### config.mk
export PLATFORM = asap7
export DESIGN_NAME = alu_result_stage_flat
export DESIGN_NICKNAME = d
export VERILOG_FILES = /design/src/rtl/alu_result_stage_pkg.sv /design/src/rtl/alu_result_stage_if.sv /design/src/rtl/alu_result_stage_flag_gen.sv /design/src/rtl/alu_result_stage.sv /design/src/flat_wrapper.sv
export SDC_FILE = /design/constraint.sdc
export NUM_CORES = 1
export LEC_CHECK = 0
export ABC_AREA = 1
export BUFFER_PORTS_ARGS = -buffer_cell BUFx2_ASAP7_75t_R
export CORE_AREA = 1 1 8.7 8.1
export CORNER = BC
export CTS_BUF_LIST = BUFx4_ASAP7_75t_R
export DETAILED_ROUTE_END_ITERATION = 6
export DIE_AREA = 0 0 9.7 9.1
export PLACE_DENSITY = 0.76
export SLEW_MARGIN = 20
export SYNTH_ARGS = -nofsm -noshare
export SYNTH_HDL_FRONTEND = slang
export SYNTH_SLANG_ARGS = --single-unit
### constraint.sdc
# times in ps, capacitances in fF
create_clock -name clk -period 140 [get_ports clk]
set_input_delay 21 -clock clk [delete_from_list [all_inputs] [get_ports clk]]
set_output_delay 21 -clock clk [all_outputs]
set_load 5 [all_outputs]
### src/rtl/alu_result_stage_pkg.sv
// rtl/alu_result_stage_pkg.sv - shared flag indices, ALU opcodes and buffer state type
package alu_result_stage_pkg;

    localparam int DEF_WIDTH = 8;

    // Status flag bit positions within {V,C,N,Z}
    localparam int FLAG_Z = 0;
    localparam int FLAG_N = 1;
    localparam int FLAG_C = 2;
    localparam int FLAG_V = 3;

    // ALU opcodes shared with the ALU and the control unit
    localparam logic [2:0] OP_ADD  = 3'b101;
    localparam logic [2:0] OP_INCB = 3'b110;
    localparam logic [2:0] OP_NEGB = 3'b111;

    typedef logic [3:0] flags_t;

    typedef enum logic [1:0] {
        ST_EMPTY = 2'd0,
        ST_ONE   = 2'd1,
        ST_FULL  = 2'd2
    } buf_state_t;

endpackage

### src/rtl/alu_result_stage_if.sv
// rtl/alu_result_stage_if.sv - ALU-side push and write-back-side pop handshake bundle
interface alu_result_stage_if #(
    parameter int N = 8
);
    logic         in_valid;
    logic         in_ready;
    logic [N-1:0] res_in;
    logic         cout_in;
    logic [2:0]   selop_in;
    logic         a_msb;
    logic         b_msb;
    logic         flags_we;
    logic         out_valid;
    logic         out_ready;
    logic [N-1:0] out_res;
    logic [3:0]   out_flags;

    // master: the surrounding datapath (ALU producer + write-back consumer)
    modport master (
        output in_valid, res_in, cout_in, selop_in, a_msb, b_msb, flags_we, out_ready,
        input  in_ready, out_valid, out_res, out_flags
    );

    // slave: the result stage itself
    modport slave (
        input  in_valid, res_in, cout_in, selop_in, a_msb, b_msb, flags_we, out_ready,
        output in_ready, out_valid, out_res, out_flags
    );
endinterface

### src/rtl/alu_result_stage_flag_gen.sv
// rtl/alu_result_stage_flag_gen.sv - combinational Z/N/C/V derivation from an ALU result
module alu_flag_gen
    import alu_result_stage_pkg::*;
#(
    parameter int N = DEF_WIDTH
) (
    input  logic [N-1:0] res,
    input  logic         cout,
    input  logic [2:0]   selop,
    input  logic         a_msb,
    input  logic         b_msb,
    output flags_t       flags
);

    always_comb begin
        flags         = '0;
        flags[FLAG_Z] = (res == '0);
        flags[FLAG_N] = res[N-1];
        flags[FLAG_C] = cout;
        // Overflow only exists for the signed-arithmetic opcodes
        case (selop)
            OP_ADD:  flags[FLAG_V] = (a_msb == b_msb) & (res[N-1] != a_msb);
            OP_INCB: flags[FLAG_V] = ~b_msb & res[N-1];
            OP_NEGB: flags[FLAG_V] = b_msb & res[N-1];
            default: flags[FLAG_V] = 1'b0;
        endcase
    end

endmodule

### src/rtl/alu_result_stage.sv
// rtl/alu_result_stage.sv - ALU result capture: flag derivation, 2-entry skid buffer, status register
module alu_result_stage
    import alu_result_stage_pkg::*;
#(
    parameter int N = DEF_WIDTH
) (
    input  logic                clk,
    input  logic                rst_n,
    alu_result_stage_if.slave   bus,
    input  logic                clear_flags,
    output flags_t              status_flags
);

    buf_state_t   state;
    buf_state_t   state_nxt;
    logic         push;
    logic         pop;
    logic         wr_head;
    flags_t       new_flags;
    logic [N-1:0] ent0_res;
    logic [N-1:0] ent1_res;
    flags_t       ent0_flags;
    flags_t       ent1_flags;

    alu_flag_gen #(.N(N)) u_flag_gen (
        .res   (bus.res_in),
        .cout  (bus.cout_in),
        .selop (bus.selop_in),
        .a_msb (bus.a_msb),
        .b_msb (bus.b_msb),
        .flags (new_flags)
    );

    assign push = bus.in_valid & bus.in_ready;
    assign pop  = bus.out_valid & bus.out_ready;

    always_ff @(posedge clk or negedge rst_n) begin
        if (!rst_n) begin
            state <= ST_EMPTY;
        end else begin
            state <= state_nxt;
        end
    end

    always_comb begin
        state_nxt = state;
        case (state)
            ST_EMPTY: if (push) state_nxt = ST_ONE;
            ST_ONE: begin
                if (push && !pop)      state_nxt = ST_FULL;
                else if (pop && !push) state_nxt = ST_EMPTY;
            end
            ST_FULL:  if (pop) state_nxt = ST_ONE;
            default:  state_nxt = ST_EMPTY;
        endcase
    end

    // Handshake outputs depend on registered state only
    always_comb begin
        bus.in_ready  = 1'b1;
        bus.out_valid = 1'b0;
        case (state)
            ST_EMPTY: begin
                bus.in_ready  = 1'b1;
                bus.out_valid = 1'b0;
            end
            ST_ONE: begin
                bus.in_ready  = 1'b1;
                bus.out_valid = 1'b1;
            end
            ST_FULL: begin
                bus.in_ready  = 1'b0;
                bus.out_valid = 1'b1;
            end
            default: begin
                bus.in_ready  = 1'b1;
                bus.out_valid = 1'b0;
            end
        endcase
    end

    // New entry lands at the head when the buffer is empty or its only entry leaves now
    assign wr_head = (state == ST_EMPTY) | ((state == ST_ONE) & pop);

    always_ff @(posedge clk or negedge rst_n) begin
        if (!rst_n) begin
            ent0_res   <= '0;
            ent0_flags <= '0;
            ent1_res   <= '0;
            ent1_flags <= '0;
        end else begin
            if ((state == ST_FULL) && pop) begin
                ent0_res   <= ent1_res;
                ent0_flags <= ent1_flags;
            end
            if (push) begin
                if (wr_head) begin
                    ent0_res   <= bus.res_in;
                    ent0_flags <= new_flags;
                end else begin
                    ent1_res   <= bus.res_in;
                    ent1_flags <= new_flags;
                end
            end
        end
    end

    assign bus.out_res   = ent0_res;
    assign bus.out_flags = ent0_flags;

    // Architectural status tracks accepted results, not the drain side
    always_ff @(posedge clk or negedge rst_n) begin
        if (!rst_n) begin
            status_flags <= '0;
        end else if (clear_flags) begin
            status_flags <= '0;
        end else if (push && bus.flags_we) begin
            status_flags <= new_flags;
        end
    end

endmodule

### src/flat_wrapper.sv
// flat-port wrapper written by rule: the top's interface ports become plain ports
module alu_result_stage_flat import alu_result_stage_pkg::*;
#(
    parameter int N = DEF_WIDTH
)
  (clk, rst_n, clear_flags, status_flags, bus_in_valid, bus_res_in, bus_cout_in, bus_selop_in, bus_a_msb, bus_b_msb, bus_flags_we, bus_out_ready, bus_in_ready, bus_out_valid, bus_out_res, bus_out_flags);
  alu_result_stage_if #(.N(N)) bus_i ();
  input  logic clk;
  input  logic rst_n;
  input  logic clear_flags;
  output flags_t status_flags;
  input wire logic [$bits(bus_i.in_valid)-1:0] bus_in_valid;
  input wire logic [$bits(bus_i.res_in)-1:0] bus_res_in;
  input wire logic [$bits(bus_i.cout_in)-1:0] bus_cout_in;
  input wire logic [$bits(bus_i.selop_in)-1:0] bus_selop_in;
  input wire logic [$bits(bus_i.a_msb)-1:0] bus_a_msb;
  input wire logic [$bits(bus_i.b_msb)-1:0] bus_b_msb;
  input wire logic [$bits(bus_i.flags_we)-1:0] bus_flags_we;
  input wire logic [$bits(bus_i.out_ready)-1:0] bus_out_ready;
  output wire logic [$bits(bus_i.in_ready)-1:0] bus_in_ready;
  output wire logic [$bits(bus_i.out_valid)-1:0] bus_out_valid;
  output wire logic [$bits(bus_i.out_res)-1:0] bus_out_res;
  output wire logic [$bits(bus_i.out_flags)-1:0] bus_out_flags;
  assign bus_i.in_valid = bus_in_valid;
  assign bus_i.res_in = bus_res_in;
  assign bus_i.cout_in = bus_cout_in;
  assign bus_i.selop_in = bus_selop_in;
  assign bus_i.a_msb = bus_a_msb;
  assign bus_i.b_msb = bus_b_msb;
  assign bus_i.flags_we = bus_flags_we;
  assign bus_i.out_ready = bus_out_ready;
  assign bus_in_ready = bus_i.in_ready;
  assign bus_out_valid = bus_i.out_valid;
  assign bus_out_res = bus_i.out_res;
  assign bus_out_flags = bus_i.out_flags;
  alu_result_stage #(.N(N)) u_core (.clk(clk), .rst_n(rst_n), .bus(bus_i), .clear_flags(clear_flags), .status_flags(status_flags));
endmodule
==> results of run 1 <==
-- metal layers --
metal / GRT usage / routed length [um]
M7: 0 / 0
M6: 0 / 0
M5: 0.0221 / 16
M3: 0.137 / 215
M2: 0.140 / 173
M4: 0.0211 / 39
-- sequential cells by signal, indices dropped and copies added, names as in the netlist --
signal                flops
u_core.ent1_flags         4
u_core.status_flags       4
u_core.bus.out_res        7
u_core.state              2
u_core.bus.out_flags      4
u_core.ent1_res           7
-- area by class of cell --
class / instances / share of cell area
sequential: 28 / 0.325
inverter: 38 / 0.0549
tie: 28 / 0.0375
timing repair buffer: 81 / 0.222
clock buffer: 3 / 0.00937
clock inverter: 1 / 0.00223
multi-input combinational: 85 / 0.303
tap: 52 / 0.0464
-- cells by family (layout without fill, tap and decap cells) --
family / Yosys count / count (layout) / synth area share
buffers and inverters: 44 / 123 / 0.109
AOI/OAI and AO/OA: 51 / 51 / 0.267
other: 1 / 28 / 0.00195
and+or+nand+nor: 32 / 33 / 0.142
DFF: 28 / 28 / 0.472
xor gates and xnor gates: 1 / 1 / 0.00714
-- cells in the final DEF (no fill, tap or decap), drive strengths merged --
master and count:
TIEHI 28, INV 39, AO21 3, XOR2 1, DFFASRHQN 28, NAND2 21
NAND3 3, AND3 2, OAI22 1, OA21 11, OAI21 18, NOR2 5
BUF 84, AOI22 9, OR2 2, OA211 1, AOI21 8
-- metrics by stage --
| step | TNS (ps) | cells |
|---|---|---|
| after floorplan | -346 | 184 |
| after global placement | -321 | 282 |
| after detailed placement | -358 | 282 |
| after CTS | -755 | 312 |
| after global routing | -985 | 316 |
| final | -872 | 316 |
-- power groups by stage --
stage / combinational [mW] / sequential, mW / clock [mW]
floorplan: 0.428 / 0.504 / 0
global placement: 0.563 / 0.514 / 0
detailed placement: 0.569 / 0.513 / 0
CTS: 0.717 / 0.499 / 0.153
global route: 0.771 / 0.507 / 0.161
finish: 0.742 / 0.500 / 0.151
-- worst reg2reg max path, stage delays in order, from the launching register on --
cell         delay, ps
DFFASRHQNx1         47
BUFx3               20
BUFx6f              15
INVx4                6
OA21x2              20
NAND2x2             12
BUFx6f              20
NAND2x2              9
OA21x2              17
-- worst min path at each step --
stage | to | depth (start not counted)
floorplan | u_core.bus.out_flags[0]$_DFF_PN0_ | 0
finish | u_core.bus.out_res[1]$_DFF_PN0_ | 2
detailed placement | u_core.bus.out_res[1]$_DFF_PN0_ | 3
global route | u_core.ent1_res[1]$_DFFE_PN0P_ | 2
CTS | u_core.bus.out_res[1]$_DFF_PN0_ | 4
global placement | u_core.bus.out_res[1]$_DFF_PN0_ | 3
-- repair_timing --
action,in CTS,in global routing
pin swaps,11,6
endpoints found under the hold margin,47,0
cloned,1,1
setup buffers,15,4
resized for setup,25,7
setup endpoints to repair,38,38
hold buffers,10,0
==> results.md, run 1 <==
* Status: finished with violations
* Failing checks: negative hold slack, negative setup slack
* CP Cell Sequence: BUFx3 -> BUFx6f -> INVx4 -> OA21x2 -> NAND2x2 -> BUFx6f -> NAND2x2 -> OA21x2
* Synthesized flop and latch total at 28
* Crit path max-delay cell type: DFFASRHQNx1
* 1st-pass router iterations at 3
* Total power draw at 1.39 mW
* Overflow after GRT at 0
* Static Leak at 17.3 nW
* Ys async rst share at 1.00
* Vias after detailed routing at 1726
* Post-synthesis sequential area ratio at 0.472
* Most used DFF post-synth: DFFASRHQNx1
* WP data required at 170 ps
* VDD IR max at 9.37 mV
* Core Rows at 26
* Number of synthesis warnings at 1
* Core Area at 53.8 sq um
* # IOs at 38
* Number of routed nets with antenna violations at 0
* FILL cells at 292
* Tcrit/Tclk final at 1.26
* Reg2Reg Depth at 8
* Placer Congestion at between 0.5 and 0.6
* Area of the multi-input gates at between 9 and 10 sq um
* Antenna fix cells at 0
* Area share of the largest cell type after synthesis at 0.472
* Area delta synth->final at 45.4%
* Clock Sinks at 28
* Worst rel slew slack at 0.700
* Post-place setup slack at -18.8 ps
* Setup violations, final at 29
* Max cap viols at 0
* Hold crit path type: in -> async
* CTS max path bufs at 2
* Final Cell Area at 32.7 sq um
* Avg Inst Size Synth at between 0.1 and 0.15 sq um
* R2r endpoint: u_core.ent1_res[0]$_DFFE_PN0P_
* Crit path buffers/inverters at 4
* Post-synth top cells: 34 x INVx1, 28 x DFFASRHQNx1, 19 x NAND2x1
* Total GRT Usage at 0.0658
* Share of layout cells above drive strength 1 at 0.436
* Post-Syn Area at 22.5 sq um
* Pins Over Slew Limit at 0
* Area after DPL at a little under 30 sq um
* Sequential Power Share at 0.359
* Clk_skew at around 1.5 ps
* Delay-heaviest family, CP: buffers and inverters
* Cells after Synth at 157
* Clk Latency, worst-skew pair at between 40 and 50 ps
* Largest net degree at the start of global routing at 29
* Reg2Reg Launch Point: u_core.state[0]$_DFFE_PN0P_
* CTS tree: built
* Die ar. at 88.3 sq um
* Area leader, netlist: DFFASRHQNx1
* Root Buffer: BUFx4
* Cell variety after synth at 24
* Ranking of synthesized cells by area: DFFASRHQNx1 47%, OAI21x1 9.3%, NAND2x1 7.4%, INVx1 6.6%, AOI22x1 5.8%
* I/O Buffers at 37
* Fmax at 5670 MHz
* Initial DRC count at 25
* Worst Path Arrival at 206 ps
* First-pass GRT wire length at 743 um
* Power Density at 42600 mW/mm^2
* Utilization after layout at 0.607
* Htree depth at 1
* Avg Vias per Cell at about 5.5
* Critical Path Max Stage Delay at 47 ps
* Vias in the first global route at 1719
* Final hold violations at 1
* Minimum clock period at 176 ps
* Hold_ws at -0.340 ps
* Combinational fraction of design power at 0.533
* Worst Setup SP: u_core.state[0]$_DFFE_PN0P_
* Worst Setup Start Kind: flop
* Initial Util at 0.417
* Worst Path Max Fanout at 8
* Die X at 9.70 um
* Chip height at 9.10 um
* Final nets at 285
* Int Pwr at 849 uW
* Crit. path cell count at 8
* Reg area at 10.6 sq um
* Detailed-route wire length per cell at 1.41 um
* Clk slew on worst S/H paths at 23 ps
* Fin worst setup slack at -36.3 ps
* Psw at about 540 uW
* Switching share of power at 0.390
* CP endpoint kind: flop
* DRC violations left at 0
* WS Path Type: reg -> reg
* WL final at 445 um
* Count leader, synth: INVx1
* Clock Power Share at 0.108
* Worst setup path end: u_core.ent1_res[0]$_DFFE_PN0P_
* Dpl hpwl at 324 um
* TritonCTS Buffers at 3
* Setup slack, reg-to-reg at -36 ps
* Unrepaired setup endpoints after global routing: true
* Worst Tran Pin Value at around 96 ps
No activity file was read; power rests on OpenSTA's default activity.
==> run 2: changes to the inputs <==
CELL_PAD_IN_SITES_DETAIL_PLACEMENT = 0   (was default)
CELL_PAD_IN_SITES_GLOBAL_PLACEMENT = 1   (was default)
CORE_AREA = 1 1 9.1 8.5   (was 1 1 8.7 8.1)
DIE_AREA = 0 0 10.1 9.5   (was 0 0 9.7 9.1)
PLACE_DENSITY = 0.83   (was 0.76)
==> run 2 against run 1 <==
  * The flow finishes with violations (negative setup slack)
  * Critical path depth shrank 5
  * Clock power is essentially flat
  * Die area grew 8.7%
  * Sequential power grew 1%
  * Critical endpoint is now bus_out_valid
  * Cell count is the same
  * Largest power group unchanged
  * Worst hold slack gained 1.3 ps
  * Register-to-register slack gained 10 ps
  * Via count shrank 3.2%
  * Total power shrank 0.23%
  * Flip-flop and latch count is the same
  * Combinational power shrank 2%
==> results.md, run 2 (synthesis results as in run 1) <==
* Minimum clock period at 175 ps
* Status: finished with violations
* Crit path max-delay cell type: DFFASRHQNx1
* CP endpoint kind: output port
* VDD IR max at 8.46 mV
* Root Buffer: BUFx4
* DRC violations left at 0
* Core Area at 58.7 sq um
* Tcrit/Tclk final at 1.25
* Combinational fraction of design power at 0.525
* First-pass GRT wire length at slightly above 700 um
* Max cap viols at 0
* Final nets at 283
* Unrepaired setup endpoints after global routing: true
* Initial Util at 0.383
* Final non-filler cell total at 316
* Total Neg Setup Slack at -570 ps
* Final Cell Area at 33.0 sq um
* CP Cell Sequence: BUFx3 -> XOR2x2 -> BUFx6f
* Psw at 546 uW
* Delay-heaviest family, CP: flip-flops
* Antenna fix cells at 0
* Critical Path Max Stage Delay at 54 ps
* Int Pwr at 844 uW
* Core Rows at 27
* Setup violations, final at 29
* Worst Path Arrival at 154 ps
* Vias in the first global route at 1643
* Die ar. at 96.0 sq um
* WS Path Type: reg -> out
* Most common cell after layout, fill and taps aside: BUFx2
* CTS tree: built
* Clk slew on worst S/H paths at 23 ps
* Commonest cells after routing, fill and taps aside: 35 x BUFx2, 33 x INVx1, 28 x BUFx3, 28 x DFFASRHQNx1, 28 x TIEHIx1
* Total power draw at about 1.4 mW
* Final hold violations at 0
* 1st-pass router iterations at 3
* Cell total after placement at 286
* Worst Tran Pin Value at 87.8 ps
* Switching share of power at 0.393
* Post-place setup slack at -16.4 ps
* Power Density at 42200 mW/mm^2
* Share of layout cells above drive strength 1 at 0.439
* CTS max path bufs at 2
* Dpl hpwl at 333 um
* Clock Power Share at 0.110
* Avg Vias per Cell at 5.28
* Clock Sinks at 28
* Placer Congestion at approximately 0.55
* Hold crit path type: in -> async
* Clk_skew at 1.70 ps
* Detailed-route wire length per cell at 1.36 um
* Fin worst setup slack at -35.5 ps
* Chip height at 9.50 um
* Hold_ws at roughly 1 ps
* WP data required at ~120 ps
* WL final at 429 um
* Largest net degree at the start of global routing at 29
* Utilization after layout at 0.562
* Failing checks: negative setup slack
* Area delta synth->final at 46.8%
* Sequential Power Share at 0.365
* Worst rel slew slack at 0.726
* Area after DPL at 29.2 sq um
* Static Leak at about 18 nW
* Worst Setup Start Kind: flop
* Worst Setup SP: u_core.state[1]$_DFFE_PN0P_
* Clk Latency, worst-skew pair at about 41 ps
* Overflow after GRT at 0
* Die X at 10.1 um
* Fmax at 5700 MHz
* Initial DRC count at 17
* Total GRT Usage at 0.0585
* TritonCTS Buffers at 3
* Reg2Reg Launch Point: u_core.state[1]$_DFFE_PN0P_
* Worst Path Max Fanout at 3
* Number of routed nets with antenna violations at 0
* Crit path buffers/inverters at 2
* Htree depth at 1
* # IOs at 38
* Pins Over Slew Limit at 0
* Vias after detailed routing at approximately 1700
* I/O Buffers at 37
-- run 2: timing repair --
action / CTS / global route
endpoints found under the hold margin: 47 / 0
gates resized for setup: 20 / 16
setup endpoints to repair: 35 / 41
setup buffers: 11 / 4
cloned: 1 / 0
pin swaps: 9 / 1
hold buffers: 10 / 0
-- run 2: metal layers --
metal / vias to the layer above / track usage / wire [um]
M7: - / 0 / 0
M6: 0 / 0 / 0
M5: 0 / 0.0207 / 18
M4: 25 / 0.0194 / 34
M3: 82 / 0.113 / 203
M2: 889 / 0.132 / 173
M1: 674 / - / -
-- run 2: layout make-up --
cell class	count	area [sq um]
Inverter	38	1.79
Sequential cell	28	10.6
Multi-Input combinational cell	84	9.91
Fill cell	341	25.7
Clock inverter	1	0.0729
Tie cell	28	1.22
Tap cell	54	1.57
Clock buffer	3	0.306
Timing Repair Buffer	80	7.48
-- run 2: final timing paths --
path,end,cells past startpoint,slack [ps]
min in group clk,u_core.bus.out_res[2]$_DFF_PN0_,4,3
min,u_core.ent1_res[0]$_DFFE_PN0P_,2,1
min reg2reg,u_core.bus.out_res[3]$_DFF_PN0_,1,38
max in group asynchronous,u_core.ent1_flags[2]$_DFFE_PN0P_,2,121
max,bus_out_valid,3,-35
max reg2reg,u_core.ent1_res[2]$_DFFE_PN0P_,7,-26
-- run 2: power groups by stage --
| stage | Clock [mW] | Sequential (mW) | Combinational (mW) |
|---|---|---|---|
| final | 0.154 | 0.507 | 0.729 |
| after global routing | 0.162 | 0.513 | 0.760 |
| after CTS | 0.154 | 0.502 | 0.684 |
| after detailed placement | 0 | 0.513 | 0.577 |
| after global placement | 0 | 0.513 | 0.571 |
| after floorplan | 0 | 0.504 | 0.428 |
==> run 3: changes to the inputs <==
HOLD_SLACK_MARGIN = 5.0   (was default)
PLACE_DENSITY = default   (was 0.83)
PLACE_DENSITY_LB_ADDON = 0.1   (was default)
==> run 3 against run 2 <==
  * The flow still finishes with violations (negative setup slack)
  * Clock power barely moved
  * Highest routed layer unchanged
  * Total power increased by 1.0%
  * Sequential share of layout area decreased by 0.89 points
  * Sequential power fell by 0.8%
  * First-iteration DRC count up 140%
  * Largest power group unchanged
  * Clock skew up 0.27 ps
  * Critical path depth did not move
  * Non-clock buffer count grew 17
  * Combinational power is 3% higher
==> results.md, run 3 (synthesis results as in run 1) <==
* Status: finished with violations
* Failing checks: negative setup slack
* Final nets at 300
* Worst Path Max Fanout at 3
* CTS tree: built
* Hold Path Origin: bus_res_in[4]
* Reg2Reg Depth at 8
* Area delta synth->final at 50.9%
* Chip height at 9.50 um
* Clk Latency, worst-skew pair at 41 ps
* Worst Path Arrival at ~150 ps
* Vias after detailed routing at 1739
* Worst Hold Depth at 3
* Minimum clock period at 175 ps
* Worst rel slew slack at 0.779
* Die ar. at around 96 sq um
* Initial Util at 0.383
* Dpl hpwl at about 330 um
* Avg Vias per Cell at 5.22
* Die X at ~10 um
* DRC violations left at 0
* Reg2Reg Launch Point: u_core.state[0]$_DFFE_PN0P_
* Core Area at approximately 60 sq um
* Worst Tran Pin Value at 70.7 ps
* Tcrit/Tclk final at 1.25
* Setup slack, reg-to-reg at -33 ps
* Vias in the first global route at approximately 1700
* Core Rows at 27
* Htree depth at 1
* R2r endpoint: u_core.ent1_res[1]$_DFFE_PN0P_
* Worst Setup Start Kind: flop
* Clk_skew at between 1.5 and 2 ps
* WL final at about 460 um
* TritonCTS Buffers at 3
* WS Path Type: reg -> out
* Fin worst setup slack at -35.2 ps
* FILL cells at around 330
* # IOs at 38
* Pins Over Slew Limit at 0
* Hold endpoint: u_core.ent1_res[4]$_DFFE_PN0P_
* Hold_ws at 6.02 ps
* VDD IR max at 9.31 mV
* Clock Sinks at 28
* Initial DRC count at 40
* Overflow after GRT at 0
* Commonest cells after routing, fill and taps aside: 49 x BUFx2, 37 x BUFx3, 33 x INVx1
* CTS max path bufs at 2
* Largest net degree at the start of global routing at 21
* WP data required at 119 ps
* Unrepaired setup endpoints after global routing: true
* Root Buffer: BUFx4
* CP endpoint kind: output port
* Setup violations, final at 31
* Max cap viols at 0
* Hold crit path type: in -> reg
* Detailed-route wire length per cell at 1.38 um
* First-pass GRT wire length at a little under 800 um
* Clk slew on worst S/H paths at 23 ps
* Most common cell after layout, fill and taps aside: BUFx2
* I/O Buffers at 37
* Static Leak at roughly 18 nW
* Share of layout cells above drive strength 1 at 0.473
* Total Neg Setup Slack at -757 ps
* Total GRT Usage at 0.0637
* Total power draw at between 1 and 1.5 mW
* Number of routed nets with antenna violations at 0
* Fmax at ~5700 MHz
* Power Density at between 40000 and 50000 mW/mm^2
* Antenna fix cells at 0
* Placer Congestion at 0.510
* 1st-pass router iterations at 4
* Final hold violations at 0
run 3: changes by cell type in the layout (fill, tap and decap cells not counted), sizes merged:
cell / delta
BUF: +17
run 3: power breakdown:
part / internal (mW) / switching (mW) / total (mW)
Clock: 0.0561 / 0.0967 / 0.153
Combinational: 0.379 / 0.369 / 0.749
Sequential: 0.418 / 0.0844 / 0.503
run 3: layout make-up:
cell class	instances	area (sq um)	share of cell area
Clock buffer	3	0.306	0.00903
Sequential cell	28	10.6	0.313
Timing Repair Buffer	97	8.41	0.248
Tap cell	54	1.57	0.0464
Clock inverter	1	0.0729	0.00215
Tie cell	28	1.22	0.0361
Multi-Input combinational cell	84	9.91	0.292
Inverter	38	1.79	0.0529
run 3: worst max path at each step:
stage,from,to,slack [ps],cells after the start
after floorplan,u_core.state[1]$_DFFE_PN0P_,u_core.bus.out_flags[1]$_DFF_PN0_,-18,6
after global placement,u_core.state[0]$_DFFE_PN0P_,u_core.ent1_res[5]$_DFFE_PN0P_,-15,6
after detailed placement,u_core.state[0]$_DFFE_PN0P_,u_core.ent1_res[5]$_DFFE_PN0P_,-16,6
after CTS,u_core.state[1]$_DFFE_PN0P_,bus_out_valid,-36,3
after global routing,u_core.state[1]$_DFFE_PN0P_,bus_out_valid,-39,3
final,u_core.state[1]$_DFFE_PN0P_,bus_out_valid,-35,3
run 3: critical path: stages, from the launching register on:
cell	delay, ps
DFFASRHQNx1	54
BUFx3	19
XOR2x2	25
BUFx6f	14
run 3: per-layer routing:
metal	track usage	routed length, um
M7	0	0
M3	0.123	222
M4	0.0219	35
M2	0.144	183
M6	0	0
M5	0.0212	18
run 3: stage by stage:
stage | area [sq um] | std cells | utilization | setup slack (ps)
2_1_floorplan | 23.8 | 184 | - | -18.0
3_3_place_gp | 28.8 | 284 | 0.491 | -14.9
3_5_place_dp | 28.8 | 284 | 0.491 | -16.2
4_1_cts | 33.6 | 332 | 0.573 | -35.7
5_1_grt | 33.9 | 333 | 0.578 | -38.7
6_report | 33.9 | 333 | 0.578 | -35.2
run 3: what timing repair did:
item	4_1_cts	5_1_grt
pin swaps	10	5
hold buffers	25	0
setup buffers	17	2
hold endpoints to repair	51	0
setup endpoints to repair	39	41
resized for setup	27	11
gates cloned	2	0
